## config.mk

```make
export PLATFORM = ihp-sg13g2
export DESIGN_NAME = keypad_scan_debounce_flat
export DESIGN_NICKNAME = d
export VERILOG_FILES = /design/src/rtl/keypad_pkg.sv /design/src/rtl/keypad_scan_debounce_if.sv /design/src/rtl/keypad_col_sync.sv /design/src/rtl/keypad_scan_debounce.sv /design/src/flat_wrapper.sv
export SDC_FILE = /design/constraint.sdc
export NUM_CORES = 1
export LEC_CHECK = 0
export ABC_CLOCK_PERIOD_IN_PS = 1540
export BUFFER_PORTS_ARGS = -buffer_cell sg13g2_buf_4
export CORE_UTILIZATION = 40
export CTS_CLUSTER_DIAMETER = 30
export DETAILED_ROUTE_END_ITERATION = 10
export GPL_TIMING_DRIVEN = 0
export PLACE_DENSITY = 0.55
export RECOVER_POWER = 100
export SLEW_MARGIN = 20
export SYNTH_ARGS = -nofsm -noshare
export SYNTH_HDL_FRONTEND = slang
export SYNTH_HIERARCHICAL = 1
export SYNTH_SLANG_ARGS = --single-unit
```

## constraint.sdc

```tcl
create_clock -name clk -period 1.54 [get_ports clk]
set_clock_uncertainty 0.05 [all_clocks]
set_input_delay 0.077 -clock clk [delete_from_list [all_inputs] [get_ports clk]]
set_output_delay 0.077 -clock clk [all_outputs]
set_load 0.01 [all_outputs]
```

## src/rtl/keypad_pkg.sv

```systemverilog
// Shared types, sizes and helpers for the 4x4 keypad scanner.
package keypad_pkg;

    localparam int ROWS      = 4;
    localparam int COLS      = 4;
    localparam int ROW_IDX_W = 2;

    typedef enum logic [2:0] {
        SCAN,
        DB_PRESS,
        EMIT,
        WAIT_REL,
        DB_REL
    } state_t;

    // Result of a column decode: valid means exactly one line is pulled low.
    typedef struct packed {
        logic                 valid;
        logic [ROW_IDX_W-1:0] index;
    } onehot_t;

    // Locates the single low bit of an active-low column vector.
    function automatic onehot_t onehot_low_index(input logic [COLS-1:0] v);
        onehot_t res;
        int      lows;
        res  = '0;
        lows = 0;
        for (int i = 0; i < COLS; i++) begin
            if (!v[i]) begin
                lows++;
                res.index = ROW_IDX_W'(i);
            end
        end
        res.valid = (lows == 1);
        return res;
    endfunction

endpackage

```

## src/rtl/keypad_scan_debounce_if.sv

```systemverilog
// Pin-level bundle between the keypad scanner and the matrix / SPI consumer.
interface keypad_scan_debounce_if;
    import keypad_pkg::*;

    logic [COLS-1:0]          col;
    logic [ROWS-1:0]          row;
    logic [2*ROW_IDX_W-1:0]   key_code;
    logic                     term;
    logic                     key_down;

    // Scanner side: reads the columns, drives rows and the key report.
    modport master (
        input  col,
        output row,
        output key_code,
        output term,
        output key_down
    );

    // Matrix / consumer side.
    modport slave (
        output col,
        input  row,
        input  key_code,
        input  term,
        input  key_down
    );

endinterface

```

## src/rtl/keypad_col_sync.sv

```systemverilog
// Two-flop synchronizer for the asynchronous column lines; idles high.
module keypad_col_sync
    import keypad_pkg::*;
(
    input  logic            clk,
    input  logic            rst,
    input  logic [COLS-1:0] col,
    output logic [COLS-1:0] colq
);

    logic [COLS-1:0] meta;

    // Shift the raw pins through two stages; reset to the pulled-up level.
    always_ff @(posedge clk) begin
        // NOTE: non-blocking assignments make both stages sample the old values on the same edge, giving a true two-stage pipeline.
        if (rst) begin
            meta <= '1;
            colq <= '1;
        end else begin
            meta <= col;
            colq <= meta;
        end
    end

endmodule

```

## src/rtl/keypad_scan_debounce.sv

```systemverilog
// 4x4 keypad row scanner with press/release debounce and a one-cycle key strobe.
module keypad_scan_debounce
    import keypad_pkg::*;
#(
    parameter int SCAN_TICKS     = 50_000,
    parameter int DEBOUNCE_TICKS = 500_000
) (
    input  logic                    clk,
    input  logic                    rst,
    keypad_scan_debounce_if.master  bus
);

    localparam int MAX_TICKS = (SCAN_TICKS > DEBOUNCE_TICKS) ? SCAN_TICKS : DEBOUNCE_TICKS;
    localparam int CNT_W     = $clog2(MAX_TICKS);

    localparam logic [CNT_W-1:0] SCAN_LAST = CNT_W'(SCAN_TICKS - 1);
    localparam logic [CNT_W-1:0] DB_LAST   = CNT_W'(DEBOUNCE_TICKS - 1);

    logic [COLS-1:0]      colq;
    state_t               state;
    logic [CNT_W-1:0]     cnt;
    logic [ROW_IDX_W-1:0] row_idx;
    logic [ROW_IDX_W-1:0] cand_col;
    logic [3:0]           key_code;
    logic                 term;
    logic                 key_down;

    onehot_t              col_sel;
    logic                 cand_match;
    logic                 col_none;

    keypad_col_sync u_col_sync (
        .clk  (clk),
        .rst  (rst),
        .col  (bus.col),
        .colq (colq)
    );

    // Decode the synchronized columns for the FSM.
    always_comb begin
        // NOTE: every output of this block gets a value on every path, so no latch can be inferred.
        col_sel    = onehot_low_index(colq);
        cand_match = (colq == ~(4'b0001 << cand_col));
        col_none   = &colq;
    end

    // Scan / debounce FSM with the shared dwell counter and registered outputs.
    // The key report is loaded on the edge into EMIT, so term is high exactly
    // for the single cycle that EMIT is the current state.
    always_ff @(posedge clk) begin
        if (rst) begin
            state    <= SCAN;
            cnt      <= '0;
            row_idx  <= '0;
            cand_col <= '0;
            key_code <= '0;
            term     <= 1'b0;
            key_down <= 1'b0;
        end else begin
            term <= 1'b0;
            unique case (state)
                SCAN: begin
                    if (cnt == SCAN_LAST) begin
                        cnt <= '0;
                        if (col_sel.valid) begin
                            cand_col <= col_sel.index;
                            state    <= DB_PRESS;
                        end else begin
                            row_idx <= row_idx + 1'b1;
                        end
                    end else begin
                        cnt <= cnt + 1'b1;
                    end
                end
                DB_PRESS: begin
                    if (!cand_match) begin
                        cnt     <= '0;
                        row_idx <= row_idx + 1'b1;
                        state   <= SCAN;
                    end else if (cnt == DB_LAST) begin
                        cnt      <= '0;
                        key_code <= {row_idx, cand_col};
                        term     <= 1'b1;
                        key_down <= 1'b1;
                        state    <= EMIT;
                    end else begin
                        cnt <= cnt + 1'b1;
                    end
                end
                EMIT: begin
                    cnt   <= '0;
                    state <= WAIT_REL;
                end
                WAIT_REL: begin
                    cnt <= '0;
                    if (col_none) begin
                        state <= DB_REL;
                    end
                end
                DB_REL: begin
                    if (!col_none) begin
                        cnt   <= '0;
                        state <= WAIT_REL;
                    end else if (cnt == DB_LAST) begin
                        cnt      <= '0;
                        key_down <= 1'b0;
                        row_idx  <= row_idx + 1'b1;
                        state    <= SCAN;
                    end else begin
                        cnt <= cnt + 1'b1;
                    end
                end
                default: begin
                    cnt   <= '0;
                    state <= SCAN;
                end
            endcase
        end
    end

    assign bus.row      = ~(4'b0001 << row_idx);
    assign bus.key_code = key_code;
    assign bus.term     = term;
    assign bus.key_down = key_down;

endmodule

```

## src/flat_wrapper.sv

```systemverilog
// flat-port wrapper written by rule: the top's interface ports become plain ports
module keypad_scan_debounce_flat import keypad_pkg::*;
#(
    parameter int SCAN_TICKS     = 50_000,
    parameter int DEBOUNCE_TICKS = 500_000
)
  (clk, rst, bus_col, bus_row, bus_key_code, bus_term, bus_key_down);
  keypad_scan_debounce_if bus_i ();
  input  logic clk;
  input  logic rst;
  input wire logic [$bits(bus_i.col)-1:0] bus_col;
  output wire logic [$bits(bus_i.row)-1:0] bus_row;
  output wire logic [$bits(bus_i.key_code)-1:0] bus_key_code;
  output wire logic [$bits(bus_i.term)-1:0] bus_term;
  output wire logic [$bits(bus_i.key_down)-1:0] bus_key_down;
  assign bus_i.col = bus_col;
  assign bus_row = bus_i.row;
  assign bus_key_code = bus_i.key_code;
  assign bus_term = bus_i.term;
  assign bus_key_down = bus_i.key_down;
  keypad_scan_debounce #(.SCAN_TICKS(SCAN_TICKS), .DEBOUNCE_TICKS(DEBOUNCE_TICKS)) u_core (.clk(clk), .rst(rst), .bus(bus_i));
endmodule
```

==> Word level (Yosys, flattened, before mapping) <==
Index checks and enable logic that the tools add are counted.
{ "classes": {"add_sub_neg": 5, "eq_ne": 19, "shifts": 2, "mux": 32, "n_bitwise": 4, "reduce_logical": 10} }
{ "op_table": {"columns": ["cell", "count"], "rows": [
  ["2-to-1 mux 32 bit", 3],
  ["2-to-1 mux 19 bit", 4],
  ["adder 32 x 2 -> 32 bit, second input constant", 2],
  ["one-hot mux 19 bit (3 select lines)", 1],
  ["== test 32 x 2 -> 1 bit, second input constant", 1],
  ["2-to-1 mux 3 bit", 7],
  ["adder 19 x 1 -> 19 bit, second input constant", 1],
  ["== test 19 x 16 -> 1 bit, second input constant", 1],
  ["== test 19 bit, second input constant", 1],
  ["one-hot mux 3 bit (5 select lines)", 1],
  ["2-to-1 mux 2 bit", 7],
  ["inequality test 2 x 1 -> 1 bit, second input constant", 7],
  ["AND reduction 5 bit", 2],
  ["NOT 4 bit", 2],
  ["<< shifter 1 x 2 -> 4 bit, first input constant", 2],
  ["2-to-1 mux 1 bit", 7],
  ["== test 3 x 2 -> 1 bit, second input constant", 2],
  ["inequality test 3 bit, second input constant", 2],
  ["one-hot mux 2 bit (3 select lines)", 1],
  ["AND reduction 3 bit", 2],
  ["AND reduction 6 bit", 1],
  ["== test 4 bit", 1],
  ["inequality test 2 bit, second input constant", 2],
  ["AND reduction 4 bit", 1],
  ["other kinds (10)", 11]
]} }
{ "word_totals": {"regBits": 40, "word_cells": 81} }

==> Depth between registers and ports, before layout <==
Gate-level depths: netlist (run 1).
{ "depth": {"word_depth": 11, "depth_mapped": 7, "mapped_depth_nobuf": 6} }

==> By module <==
Netlist (run 1), hierarchy kept.
{ "by_module_without_submodules": {"columns": ["mod", "instances", "cells_each", "area_each_um2", "seq_area_each_um2"], "rows": [
  ["keypad_scan_debounce", 1, 193, 3213.3, 1567.6],
  ["keypad_col_sync", 1, 17, 471.7, 391.9]
]} }

==> Worst setup path before layout (run 1) <==
No wires, ideal clock.
{ "synth_timing": {"path_type": "flip-flop to flip-flop", "from": "register u_core.cnt[0]", "to": "register u_core.cnt[18]", "arrival_time_ns": 1.230, "required_time_ns": 1.370, "slack_ns": 0.140, "path_stages_with_launch": 8, "n_path_buf": 1, "period_less_slack_ns": 1.400, "cell_sequence": "dfrbpq_1 -> nand4_1 -> buf_4 -> nor4_2 -> and4_2 -> nand4_1 -> xor2_1 -> nor2_2"} }
{ "synth_between": {"elab_chain_cells": 4} }
{ "synth_rtl": {"columns": ["element", "line", "source"], "rows": [
  ["from (decl)", "keypad_scan_debounce.sv:21", "logic [CNT_W-1:0] cnt;"],
  ["from (signal assigned)", "keypad_scan_debounce.sv:72", "cnt <= cnt + 1'b1;"],
  ["from (signal assigned)", "keypad_scan_debounce.sv:87", "cnt <= cnt + 1'b1;"],
  ["from (signal assigned)", "keypad_scan_debounce.sv:110", "cnt <= cnt + 1'b1;"],
  ["adder 19 x 1 -> 19 bit / == test 19 bit (equally long branches)", null, null],
  ["2-to-1 mux 19 bit", "keypad_scan_debounce.sv:80, keypad_scan_debounce.sv:104", null],
  ["2-to-1 mux 19 bit, on equally long branches", "keypad_scan_debounce.sv:101, keypad_scan_debounce.sv:76", null],
  ["one-hot mux 19 bit (3 select lines) *", "keypad_scan_debounce.sv:61", "unique case (state)"]
]} }
Mark *: on every way between the ends. The rest lies on a longest branch, timed or not.
A chain may end at the register's enable or synchronous reset.

==> Final worst setup path (run 1) <==
{ "layout_timing": {"from": "register u_core.cnt[1]", "to": "register u_core.row_idx[1]"} }
{ "layout_between": {"elab_chain_cells": 3} }
{ "layout_rtl": {"columns": ["element", "line", "source"], "rows": [
  ["== test 19 x 16 -> 1 bit / == test 19 bit (equally long branches)", "keypad_scan_debounce.sv:63, keypad_scan_debounce.sv:104", null],
  ["inequality test 2 x 1 -> 1 bit (no line)", null, null],
  ["AND reduction 6 bit (no line) *", null, null],
  ["to (signal assigned)", "keypad_scan_debounce.sv:69", "row_idx <= row_idx + 1'b1;"],
  ["to (signal assigned)", "keypad_scan_debounce.sv:78", "row_idx <= row_idx + 1'b1;"],
  ["to (signal assigned)", "keypad_scan_debounce.sv:107", "row_idx <= row_idx + 1'b1;"],
  ["to (decl)", "keypad_scan_debounce.sv:22", "logic [ROW_IDX_W-1:0] row_idx;"]
]} }
Marks and branches as above.

==> results of run 1 <==
## cells in the final DEF (no fill, tap or decap), types with 7 or more instances in the layout
cell type / count
sg13g2_tiehi: 40
sg13g2_dfrbpq_1: 34
sg13g2_buf_1: 25
sg13g2_nor2_1: 25
sg13g2_nand2_1: 15
sg13g2_buf_4: 14
sg13g2_dlygate4sd2_1: 12
sg13g2_or2_1: 12
sg13g2_xor2_1: 11
sg13g2_inv_1: 10
sg13g2_nor2b_1: 9
sg13g2_nand4_1: 8
sg13g2_nand3_1: 8
sg13g2_xnor2_1: 8
sg13g2_mux2_1: 7
## through the flow
stage	setup slack [ps]	hold WS, ps	TNS [ps]
2_1_floorplan	140	85.7	0
3_3_place_gp	-122	204	-2090
3_5_place_dp	-103	206	-1700
4_1_cts	2.27	172	0
5_1_grt	-51.2	242	-283
6_report	63.4	232	0
## path summary, 6_finish.rpt
check | start | end | slack (ps)
worst max-delay path | u_core/cnt[1] | u_core/row_idx[1] | 60
worst min-delay path | u_core/u_col_sync/meta[0] | u_core/u_col_sync/colq[0] | 230
worst max register to register | u_core/cnt[1] | u_core/row_idx[1] | 60
worst min register to register | u_core/u_col_sync/meta[0] | u_core/u_col_sync/colq[0] | 230
## worst max-delay path: stages (launching register included)
cell and delay (ps):
sg13g2_dfrbpq_2 190, sg13g2_nand4_1 110, sg13g2_buf_4 110, sg13g2_nor4_2 160, sg13g2_nand4_1 150, sg13g2_buf_1 130, sg13g2_a21oi_1 120, sg13g2_and4_1 190
sg13g2_mux2_1 160
## timing repair
action	CTS	global route
setup buffers	13	9
resized for setup	4	7
hold buffers	4	0
endpoints found under the hold margin	4	0
pin swaps	6	10
endpoints found under the setup margin	29	20
## layer usage
| metal | track usage [%] | vias to the layer above | wire length, um |
|---|---|---|---|
| Metal1 | - | 886 | - |
| Metal5 | 0 | - | 0 |
| Metal2 | 12.1 | 629 | 3090 |
| Metal4 | 0 | 0 | 77 |
| Metal3 | 7.26 | 15 | 2350 |
## cell families (layout without fill, tap and decap cells)
logic type | after synthesis | in the layout | synth area share [%]
simple gates | 109 | 109 | 27.3
buf+inv | 15 | 68 | 2.86
xor+xnor | 19 | 19 | 7.48
mux | 7 | 7 | 3.45
compound gates | 18 | 18 | 5.37
other cells | 2 | 40 | 0.394
flops | 40 | 40 | 53.2
## where the power goes
part | switching (mW) | internal [mW]
sequential | 0.00628 | 1.40
combinational | 0.0400 | 0.0312
clock | 0.226 | 0.214
## registers in the layout (all words and copies together) (netlist names)
signal	flops
u_core/u_col_sync/colq	4
u_core/bus.term	1
u_core/state	3
u_core/cand_col	2
u_core/cnt	19
u_core/row_idx	2
u_core/u_col_sync/meta	4
u_core/bus.key_down	1
u_core/bus.key_code	4
## cell type report
type,count,share of cell area (%)
clock buffer,9,2.84
inverter,10,1.19
timing repair buffer,44,10.2
buffer,5,1.11
tie,40,6.32
sequential,40,42.9
multi-input combinational,153,35.4
==> tab_implementation.tex, run 1 <==
\begin{tabular}{lr}
\hline
Metric & Value \\
\hline
\multicolumn{2}{l}{\textbf{Final layout}} \\
Sequential cell area & 0.00197 sq mm \\
Combined area of the multi-input logic cells & 0.00163 sq mm \\
Number of standard cells in the final layout excluding fillers & 301 \\
Number of antenna diodes & 0 \\
P\&R area growth vs syn & 24.6\% \\
Share of layout cells above drive strength 1 & 10.6\% \\
Layout filler cell count & 547 \\
Post-layout instance area & 0.00459 sq mm \\
Final core utilization & 50.9\% \\
Layout net count & 309 \\
\multicolumn{2}{l}{\textbf{Synthesis}} \\
Post-synthesis sequential element count & 40 \\
Number of distinct standard cells referenced by the synthesized netlist & 30 \\
Synthesized area per cell & 17.5 sq um \\
Yosys synthesis warning count & 5 \\
Sequential share of the synthesized area & 53.2\% \\
List of most frequent post-synthesis cells & sg13g2\_dfrbpq\_1, sg13g2\_nor2\_1, sg13g2\_nand2\_1, sg13g2\_or2\_1, sg13g2\_xor2\_1 \\
Dominant cell type by area after synthesis & sg13g2\_dfrbpq\_1 \\
Netlist area before placement & 0.00369 sq mm \\
Gate count after technology mapping & 210 \\
Cell with the most instances after synthesis & sg13g2\_dfrbpq\_1 \\
Post-synth top area share & 53.2\% \\
Most area-consuming cells after synthesis & sg13g2\_dfrbpq\_1, sg13g2\_nor2\_1, sg13g2\_xor2\_1 \\
Most used flip-flop cell after synthesis & sg13g2\_dfrbpq\_1 \\
\multicolumn{2}{l}{\textbf{Timing}} \\
Max-fanout violation count & 0 \\
Final-report setup violation count & 0 \\
Minimum clock period & 1480 ps \\
Worst max-slew margin expressed relative to the limit & 85.9\% \\
Unrepaired setup endpoints after global routing & true \\
Final critical-path share of the clock period & 95.9\% \\
Maximum operating frequency & 677 MHz \\
Final Hold Vio Count & 0 \\
Final max-slew violation count & 0 \\
Transition time at the pin with the least slew margin & 354 ps \\
\multicolumn{2}{l}{\textbf{Floorplanning}} \\
Die Ht & 131 um \\
Starting utilization of the core area & 40.8\% \\
Cell Rows & 25 \\
Placeable Area & 0.00903 sq mm \\
Area of the die & 0.0172 sq mm \\
Die Span X & 131 um \\
Number of well taps & 0 \\
Boundary Pins & 16 \\
\multicolumn{2}{l}{\textbf{Placement}} \\
Final weighted congestion in routability-driven placement & 0.455 \\
Placed standard-cell area & 0.00421 sq mm \\
Input/output buffers & 15 \\
Hpwl dp & 3880 um \\
Placed instance count & 267 \\
\multicolumn{2}{l}{\textbf{Setup path}} \\
CP Capture Type & flip-flop \\
Required time reported for the critical path endpoint & 1600 ps \\
Crit path DAT & 1540 ps \\
Crit path launch type & flip-flop \\
Cell depth of the worst flop-to-flop path & 8 \\
Worst Path Max Fanout & 4 \\
Worst Path Class, Setup & reg -> reg \\
\multicolumn{2}{l}{\textbf{Pwr}} \\
Total power & 1.92 mW \\
Static leakage & 291 nW \\
VDD IR max & 4.80 mV \\
Power density over the cells & 418 mW/mm\^{}2 \\
\multicolumn{2}{l}{\textbf{Global routing}} \\
Via count of the first global-routing pass & 1517 \\
Antenna violations before repair & 0 \\
GRT Overall Usage & 4.69\% \\
First-pass GRT wire length & 8900 um \\
Maximum number of pins on one net before global-route repair & 9 \\
Remaining global-route overflow & 0 \\
\multicolumn{2}{l}{\textbf{Clock tree}} \\
Count of clock tree sinks & 40 \\
Clock buffer count from CTS & 9 \\
CTS clk-pin slew, worst paths & 40 ps \\
Number of levels the H-tree was split into & 3 \\
Number of buffers on the longest clock path & 2 \\
Root buffer cell & sg13g2\_buf\_4 \\
Clock tree from TritonCTS & built \\
Latest clock arrival within the worst-skew pair & 230 ps \\
\multicolumn{2}{l}{\textbf{Detailed routing}} \\
Antenna-violating nets left & 0 \\
Vias & 1530 \\
Remaining DRCs & 0 \\
First-pass iteration count of the detailed router & 4 \\
Violation count after the first detailed-route iteration & 62 \\
Routed wirelength normalized by instance count & 18.3 um \\
Vias per inst & 5.08 \\
Total wire length & 5510 um \\
\multicolumn{2}{l}{\textbf{Run}} \\
\# Max-Cap Violations & 0 \\
\multicolumn{2}{l}{\textbf{Run status}} \\
Result of the run & complete, no violations \\
\multicolumn{2}{l}{\textbf{Worst hold path}} \\
Classification of the worst-slack hold path & reg -> reg \\
Worst hold path depth & 1 \\
\hline
\end{tabular}
Note: power is estimated with default switching activity, not from simulation.
==> run 2, diff against run 1 <==
--- a/config.mk
+++ b/config.mk
@@ -16,5 +16,4 @@
 export SLEW_MARGIN = 20
 export SYNTH_ARGS = -nofsm -noshare
 export SYNTH_HDL_FRONTEND = slang
-export SYNTH_HIERARCHICAL = 1
 export SYNTH_SLANG_ARGS = --single-unit
==> tab_implementation.tex, run 2 <==
\begin{tabular}{lr}
\hline
Metric & Value \\
\hline
\multicolumn{2}{l}{\textbf{Synthesis}} \\
Netlist area before placement & 0.00378 sq mm (+2.6\%) \\
Sequential share of the synthesized area & 51.8\% (-1.3 points) \\
Yosys synthesis warning count & 1 (-4) \\
Most used flip-flop cell after synthesis & sg13g2\_dfrbpq\_1 \\
Post-synthesis sequential element count & 40 (unchanged) \\
List of most frequent post-synthesis cells & sg13g2\_dfrbpq\_1, sg13g2\_nor2\_1, sg13g2\_nand2\_1, sg13g2\_or2\_1 \\
Cell with the most instances after synthesis & sg13g2\_dfrbpq\_1 \\
Post-synth top area share & 51.8\% (-1.3 points) \\
Most area-consuming cells after synthesis & sg13g2\_dfrbpq\_1, sg13g2\_nor2\_1, sg13g2\_xnor2\_1 \\
Gate count after technology mapping & 228 (+8.6\%) \\
Dominant cell type by area after synthesis & sg13g2\_dfrbpq\_1 \\
Number of distinct standard cells referenced by the synthesized netlist & 27 (-10\%) \\
Synthesized area per cell & 16.6 sq um (-5.5\%) \\
\multicolumn{2}{l}{\textbf{Detailed routing}} \\
Total wire length & 5970 um (+8.3\%) \\
Vias & 1689 (+10\%) \\
Remaining DRCs & 0 (unchanged) \\
Vias per inst & 5.41 (+6.5\%) \\
Antenna-violating nets left & 0 (unchanged) \\
Routed wirelength normalized by instance count & 19.1 um (+4.4\%) \\
First-pass iteration count of the detailed router & 4 (unchanged) \\
Violation count after the first detailed-route iteration & 114 (+84\%) \\
\multicolumn{2}{l}{\textbf{Global routing}} \\
Remaining global-route overflow & 0 (unchanged) \\
Via count of the first global-routing pass & 1677 (+11\%) \\
GRT Overall Usage & 5.17\% (+0.48 points) \\
Maximum number of pins on one net before global-route repair & 9 (unchanged) \\
Antenna violations before repair & 0 (unchanged) \\
First-pass GRT wire length & 10000 um (+13\%) \\
\multicolumn{2}{l}{\textbf{Pwr}} \\
VDD IR max & 3.23 mV (-33\%) \\
Static leakage & 294 nW (+1.0\%) \\
Total power & 1.93 mW (+0.53\%) \\
Power density over the cells & 415 mW/mm\^{}2 (-0.77\%) \\
\multicolumn{2}{l}{\textbf{Setup path}} \\
Cell repeated most along the worst path & sg13g2\_nand4\_1 \\
Launching point of the worst reg2reg path & u\_core.cnt[4] \\
Slowest CP cell & sg13g2\_dfrbpq\_2 \\
Cell chain of the critical path & or2\_1 -> nor4\_2 -> nand4\_1 -> buf\_2 -> a221oi\_1 -> nand4\_1 -> mux2\_1 \\
CP Capture Type & flip-flop \\
Crit path DAT & 1500 ps (-40 ps) \\
Slowest Stage Delay on Critical Path & 230 ps (+40 ps) \\
Worst Path Max Fanout & 7 (+3) \\
Required time reported for the critical path endpoint & 1610 ps (about the same) \\
Count of buffer and inverter cells on the critical path & 1 (-1) \\
Worst setup startpoint & u\_core.cnt[4] \\
Worst Path Class, Setup & reg -> reg \\
Crit path launch type & flip-flop \\
CP delay by family, top & simple AND/OR/NAND/NOR gates \\
\multicolumn{2}{l}{\textbf{Clock tree}} \\
Latest clock arrival within the worst-skew pair & 230 ps (about the same) \\
Number of buffers on the longest clock path & 2 (unchanged) \\
Clock buffer count from CTS & 9 (unchanged) \\
Count of clock tree sinks & 40 (unchanged) \\
Clock tree from TritonCTS & built \\
CTS clk-pin slew, worst paths & 50 ps (about the same) \\
Number of levels the H-tree was split into & 3 (unchanged) \\
Root buffer cell & sg13g2\_buf\_4 \\
\multicolumn{2}{l}{\textbf{Floorplanning}} \\
Cell Rows & 25 (unchanged) \\
Die Ht & 132 um (+0.94\%) \\
Placeable Area & 0.00912 sq mm (+1.0\%) \\
Starting utilization of the core area & 41.5\% (+0.63 points) \\
Boundary Pins & 16 (unchanged) \\
Die Span X & 132 um (+0.94\%) \\
Number of well taps & 0 (unchanged) \\
Area of the die & 0.0175 sq mm (+1.9\%) \\
\multicolumn{2}{l}{\textbf{Final layout}} \\
Number of antenna diodes & 0 (unchanged) \\
Layout filler cell count & 541 (-1.1\%) \\
Final core utilization & 51.0\% (+0.15 points) \\
Share of layout cells above drive strength 1 & 9.29\% (-1.3 points) \\
Most frequent cells in the layout & sg13g2\_tiehi, sg13g2\_dfrbpq\_1, sg13g2\_nor2\_1, sg13g2\_buf\_1 \\
Layout net count & 320 (+3.6\%) \\
Number of flip-flops in the largest register & 19 (unchanged) \\
Register with the highest flop count & u\_core.cnt \\
P\&R area growth vs syn & 23.1\% \\
Commonest non-fill, non-tap cell in the layout & sg13g2\_tiehi \\
\multicolumn{2}{l}{\textbf{Placement}} \\
Input/output buffers & 14 (-1) \\
Final weighted congestion in routability-driven placement & 0.479 (+5.4\%) \\
Hpwl dp & 4320 um (+11\%) \\
\multicolumn{2}{l}{\textbf{Timing}} \\
Maximum operating frequency & 700 MHz (+3.3\%) \\
Worst max-slew margin expressed relative to the limit & 86.6\% (+0.69 points) \\
Minimum clock period & 1430 ps (-47.2 ps) \\
Max-fanout violation count & 0 (unchanged) \\
Transition time at the pin with the least slew margin & 337 ps (-17.3 ps) \\
Final critical-path share of the clock period & 92.8\% (-3.1 points) \\
Final max-slew violation count & 0 (unchanged) \\
Tightest hold margin & 101 ps (-131 ps) \\
Final Hold Vio Count & 0 (unchanged) \\
Final-report setup violation count & 0 (unchanged) \\
Setup TNS & 0 ps (unchanged) \\
\multicolumn{2}{l}{\textbf{Run}} \\
\# Max-Cap Violations & 0 (unchanged) \\
\multicolumn{2}{l}{\textbf{Worst hold path}} \\
Classification of the worst-slack hold path & in -> reg \\
Hold path startpoint & rst \\
\multicolumn{2}{l}{\textbf{Run status}} \\
Result of the run & complete, no violations \\
\hline
\end{tabular}
==> run 2: cell types whose count changed in the layout (fill, tap and decap cells not counted), sizes merged, moves of 4 or more <==
| cell | delta |
|---|---|
| xnor2 | +4 |
| a21oi | +4 |
| and4 | -4 |
| xor2 | -4 |
| nor3 | +8 |
| and2 | -4 |
==> run 2: per-stage QoR <==
step	cell area [sq um]	setup slack, ps	instances
after detailed placement	4290	-120	284
after global routing	4650	-9.80	312
final	4650	111	312
after global placement	4270	-172	281
after CTS	4520	12.4	299
after floorplan	4060	194	267
==> run 2: path summary, 6_finish.rpt <==
check | to | slack [ps] | depth (start not counted)
worst max-delay path | u_core.row_idx[1] | 110 | 7
worst min register to register | u_core.u_col_sync.colq[2] | 230 | 1
worst max register to register | u_core.row_idx[1] | 110 | 7
worst min-delay path | u_core.row_idx[1] | 100 | 3
==> run 2: cells by family (layout without fill, tap and decap cells) <==
logic type,Yosys count,count (layout),synth area share (%)
other,1,40,0.192
xor gates and xnor gates,19,19,7.30
and+or+nand+nor,117,117,27.4
DFF,40,40,51.8
AOI/OAI and AO/OA,23,23,6.14
muxes,8,8,3.84
buffers and inverters,20,65,3.31
==> run 2: report_power, final <==
group	internal, mW	switching, mW
Clock	0.214	0.232
Sequential	1.40	0.0102
Combinational	0.0308	0.0407
==> run 2: final cells by class <==
type | instances | area, sq um | area share [%]
Inverter | 12 | 65.3 | 1.40
Multi-Input combinational cell | 167 | 1740 | 37.4
Sequential cell | 40 | 1970 | 42.3
Timing Repair Buffer | 36 | 396 | 8.50
Tie cell | 40 | 290 | 6.24
Buffer | 8 | 61.7 | 1.33
Clock buffer | 9 | 131 | 2.81
==> run 2: what timing repair did <==
item | 4_1_cts | 5_1_grt
endpoints found under the hold margin | 4 | 0
gates resized for setup | 2 | 10
pin swaps | 0 | 8
setup buffers | 2 | 13
hold buffers | 4 | 0
endpoints found under the setup margin | 21 | 25
==> run 2: routing by layer <==
layer	up-vias	routed length, um	part of all wire [%]	global-route usage, %
Metal5	-	0	0	0
Metal1	932	-	-	-
Metal3	39	2430	41	7.70
Metal2	718	3330	56	13.7
Metal4	0	199	3.3	0.0270
==> run 2: tightest hold or removal path, delay by kind of cell <==
kind                   cells  cell delay [ps]
buffers and inverters      1              110
multiplexers               1              110
AND/OR/NAND/NOR            1               50
==> run 3, diff against run 2 <==
--- a/config.mk
+++ b/config.mk
@@ -5,6 +5,7 @@
 export SDC_FILE = /design/constraint.sdc
 export NUM_CORES = 1
 export LEC_CHECK = 0
+export ABC_AREA = 1
 export ABC_CLOCK_PERIOD_IN_PS = 1540
 export BUFFER_PORTS_ARGS = -buffer_cell sg13g2_buf_4
 export CORE_UTILIZATION = 40
==> tab_implementation.tex, run 3 <==
\begin{tabular}{lr}
\hline
Metric & Value \\
\hline
\multicolumn{2}{l}{\textbf{Setup path}} \\
CP Capture Type & flip-flop \\
Worst Path Class, Setup & reg -> reg \\
R2r setup slk & -20 ps (-130 ps) \\
Worst Path Max Fanout & 6 (-1) \\
Cell repeated most along the worst path & sg13g2\_nor3\_2 \\
Slowest CP cell & sg13g2\_nor3\_2 \\
CP delay by family, top & simple AND/OR/NAND/NOR gates \\
Slowest Stage Delay on Critical Path & 200 ps (-30 ps) \\
Count of buffer and inverter cells on the critical path & 1 (unchanged) \\
Crit path DAT & 1610 ps (+110 ps) \\
Cell chain of the critical path & nand3\_1 -> nor3\_2 -> nand4\_1 -> buf\_2 -> nor3\_2 -> nand4\_1 -> nor3\_2 -> nand2\_2 -> nor2\_2 -> nor2\_1 -> nor2\_2 \\
Crit path launch type & flip-flop \\
Required time reported for the critical path endpoint & 1600 ps (about the same) \\
\multicolumn{2}{l}{\textbf{Detailed routing}} \\
Metal3 wirelength from detailed routing & 2790 um (+15\%) \\
DRT Metal2 WL & 2900 um (-13\%) \\
Metal4 routed wirelength & 249 um (+25\%) \\
First-pass iteration count of the detailed router & 4 (unchanged) \\
Total wire length & 5940 um (-0.50\%) \\
Vias & 1741 (+3.1\%) \\
Antenna-violating nets left & 0 (unchanged) \\
Remaining DRCs & 0 (unchanged) \\
Routed wirelength normalized by instance count & 17.4 um (-9.0\%) \\
Vias per inst & 5.11 (-5.7\%) \\
Violation count after the first detailed-route iteration & 116 (+1.8\%) \\
\multicolumn{2}{l}{\textbf{Global routing}} \\
Remaining global-route overflow & 0 (unchanged) \\
Antenna violations before repair & 0 (unchanged) \\
Via count of the first global-routing pass & 1732 (+3.3\%) \\
First-pass GRT wire length & 9490 um (-5.3\%) \\
Maximum number of pins on one net before global-route repair & 9 (unchanged) \\
GRT Overall Usage & 5.04\% (-0.13 points) \\
\multicolumn{2}{l}{\textbf{Pwr}} \\
Power density over the cells & 428 mW/mm\^{}2 (+3.0\%) \\
Static leakage & 257 nW (-13\%) \\
Total power & 1.99 mW (+2.9\%) \\
VDD IR max & 3.27 mV (+1.2\%) \\
\multicolumn{2}{l}{\textbf{Timing}} \\
Unrepaired setup endpoints after global routing & true \\
Minimum clock period & 1560 ps (+126 ps) \\
Final critical-path share of the clock period & 101\% (+8.2 points) \\
Worst max-slew margin expressed relative to the limit & 88.4\% (+1.9 points) \\
Tightest hold margin & 211 ps (+109 ps) \\
Maximum operating frequency & 643 MHz (-8.1\%) \\
Setup slack of the critical path after layout & -15.7 ps (-126 ps) \\
Max-fanout violation count & 0 (unchanged) \\
Setup TNS & -23.4 ps (-23.4 ps) \\
Final max-slew violation count & 0 (unchanged) \\
Final Hold Vio Count & 0 (unchanged) \\
Transition time at the pin with the least slew margin & 290 ps (-46.7 ps) \\
Final-report setup violation count & 2 (+2) \\
\multicolumn{2}{l}{\textbf{Floorplanning}} \\
Number of well taps & 0 (unchanged) \\
Placeable Area & 0.00853 sq mm (-6.4\%) \\
Starting utilization of the core area & 41.9\% (+0.49 points) \\
Die Ht & 130 um (-2.0\%) \\
Cell Rows & 24 (-4.0\%) \\
Die Span X & 130 um (-2.0\%) \\
Area of the die & 0.0168 sq mm (-3.9\%) \\
Boundary Pins & 16 (unchanged) \\
\multicolumn{2}{l}{\textbf{Clock tree}} \\
Number of levels the H-tree was split into & 3 (unchanged) \\
Latest clock arrival within the worst-skew pair & 230 ps (about the same) \\
Number of buffers on the longest clock path & 2 (unchanged) \\
CTS clk-pin slew, worst paths & 50 ps (about the same) \\
Clock tree from TritonCTS & built \\
Root buffer cell & sg13g2\_buf\_4 \\
Count of clock tree sinks & 40 (unchanged) \\
Clock buffer count from CTS & 9 (unchanged) \\
\multicolumn{2}{l}{\textbf{Synthesis}} \\
Most used flip-flop cell after synthesis & sg13g2\_dfrbpq\_1 \\
Simple-gate area share of the yosys netlist & 27.5\% (+0.11 points) \\
Portion of netlist area occupied by mux cells & 0\% (-3.8 points) \\
Yosys synthesis warning count & 1 (unchanged) \\
Post-synth top area share & 54.7\% (+2.9 points) \\
List of most frequent post-synthesis cells & sg13g2\_dfrbpq\_1, sg13g2\_inv\_1, sg13g2\_nand2\_1, sg13g2\_nor2\_1, sg13g2\_a21oi\_1 \\
Area share of xor/xnor cells in the synthesized design & 2.03\% (-5.3 points) \\
Most area-consuming cells after synthesis & sg13g2\_dfrbpq\_1, sg13g2\_inv\_1, sg13g2\_nand2\_1 \\
Area fraction in compound gates after synthesis & 9.68\% (+3.5 points) \\
Cell with the most instances after synthesis & sg13g2\_dfrbpq\_1 \\
Netlist area before placement & 0.00358 sq mm (-5.3\%) \\
Synthesized area per cell & 15.4 sq um (-6.9\%) \\
Gate count after technology mapping & 232 (+1.8\%) \\
Sequential share of the synthesized area & 54.7\% (+2.9 points) \\
Post-synthesis sequential element count & 40 (unchanged) \\
Combinational family with the most area after synthesis & simple AND/OR/NAND/NOR gates \\
Number of distinct standard cells referenced by the synthesized netlist & 25 (-7.4\%) \\
Dominant cell type by area after synthesis & sg13g2\_dfrbpq\_1 \\
\multicolumn{2}{l}{\textbf{Final layout}} \\
Number of standard cells in the final layout excluding fillers & 341 (+9.3\%) \\
Most frequent cells in the layout & sg13g2\_buf\_1, sg13g2\_tiehi, sg13g2\_inv\_1, sg13g2\_dfrbpq\_1, sg13g2\_nand2\_1 \\
Register with the highest flop count & u\_core.cnt \\
Final core utilization & 54.4\% (+3.4 points) \\
Layout net count & 342 (+6.9\%) \\
Number of antenna diodes & 0 (unchanged) \\
Post-layout instance area & 0.00464 sq mm (-0.16\%) \\
Number of flip-flops in the largest register & 19 (unchanged) \\
P\&R area growth vs syn & 29.8\% \\
Commonest non-fill, non-tap cell in the layout & sg13g2\_buf\_1 \\
Share of layout cells above drive strength 1 & 10.3\% (+0.97 points) \\
\multicolumn{2}{l}{\textbf{Placement}} \\
Hpwl dp & 4110 um (-5.0\%) \\
Placed instance count & 289 (+1.8\%) \\
Input/output buffers & 15 (+1) \\
Final weighted congestion in routability-driven placement & 0.480 (about the same) \\
Placed standard-cell area & 0.00410 sq mm (-4.3\%) \\
Worst Setup Slack post-DPL & -476 ps (-356 ps) \\
\multicolumn{2}{l}{\textbf{Worst hold path}} \\
Classification of the worst-slack hold path & reg -> reg \\
\multicolumn{2}{l}{\textbf{Run status}} \\
Violated checks & negative setup slack \\
Result of the run & finished, violations left \\
\multicolumn{2}{l}{\textbf{Run}} \\
\# Max-Cap Violations & 0 (unchanged) \\
\hline
\end{tabular}
==> run 3: cell types whose count changed after synthesis, sizes merged, moves of 6 or more <==
cell	previous run	this run
inv	12	36
nand2b	8	14
xnor2	12	5
nor2b	8	1
or2	15	1
xor2	7	0
nor3	12	19
mux2	8	0
nand2	15	27
buf	8	2
a21oi	8	18
==> run 3: cell families after synthesis <==
logic type,after synthesis
DFF,40
other,1
and+or+nand+nor,112
xor gates and xnor gates,5
AOI/OAI and AO/OA,36
buffers and inverters,38
==> run 3: area by class of cell <==
class | instances | area, sq um
Multi-Input combinational cell | 153 | 1470
Clock buffer | 16 | 181
Tie cell | 40 | 290
Timing Repair Buffer | 54 | 526
Fill cell | 511 | 3890
Sequential cell | 40 | 1970
Buffer | 2 | 14.5
Inverter | 36 | 196
==> run 3: layer usage <==
| metal | part of all wire (%) | GRT usage [%] |
|---|---|---|
| Metal2 | 49 | 11.8 |
| Metal4 | 4.2 | 0 |
| Metal5 | 0 | 0 |
| Metal3 | 47 | 8.74 |
==> run 3: final timing paths <==
path / from / to / depth (start not counted)
setup reg to reg: u_core.cnt[0] / u_core.cnt[17] / 11
setup / recovery: u_core.cnt[0] / u_core.cnt[17] / 11
hold / removal: u_core.u_col_sync.meta[1] / u_core.u_col_sync.colq[1] / 1
hold reg to reg: u_core.u_col_sync.meta[1] / u_core.u_col_sync.colq[1] / 1
==> run 3: worst reg2reg max path: cells and delay by family, from the launching register on <==
| family | cells | stage delay (ps) |
|---|---|---|
| flops | 1 | 190 |
| buf+inv | 1 | 110 |
| simple gates | 10 | 1080 |
==> run 3: where the power goes <==
part	switching (mW)	internal, mW
logic	0.0409	0.0308
registers	0.00441	1.40
clock network	0.245	0.265
total	0.290	1.70
==> run 3: what timing repair did <==
action	4_1_cts	5_1_grt
hold buffers	5	0
setup buffers	17	19
pin swaps	8	17
endpoints found under the hold margin	7	0
setup endpoints to repair	10	21
gates resized for setup	4	12
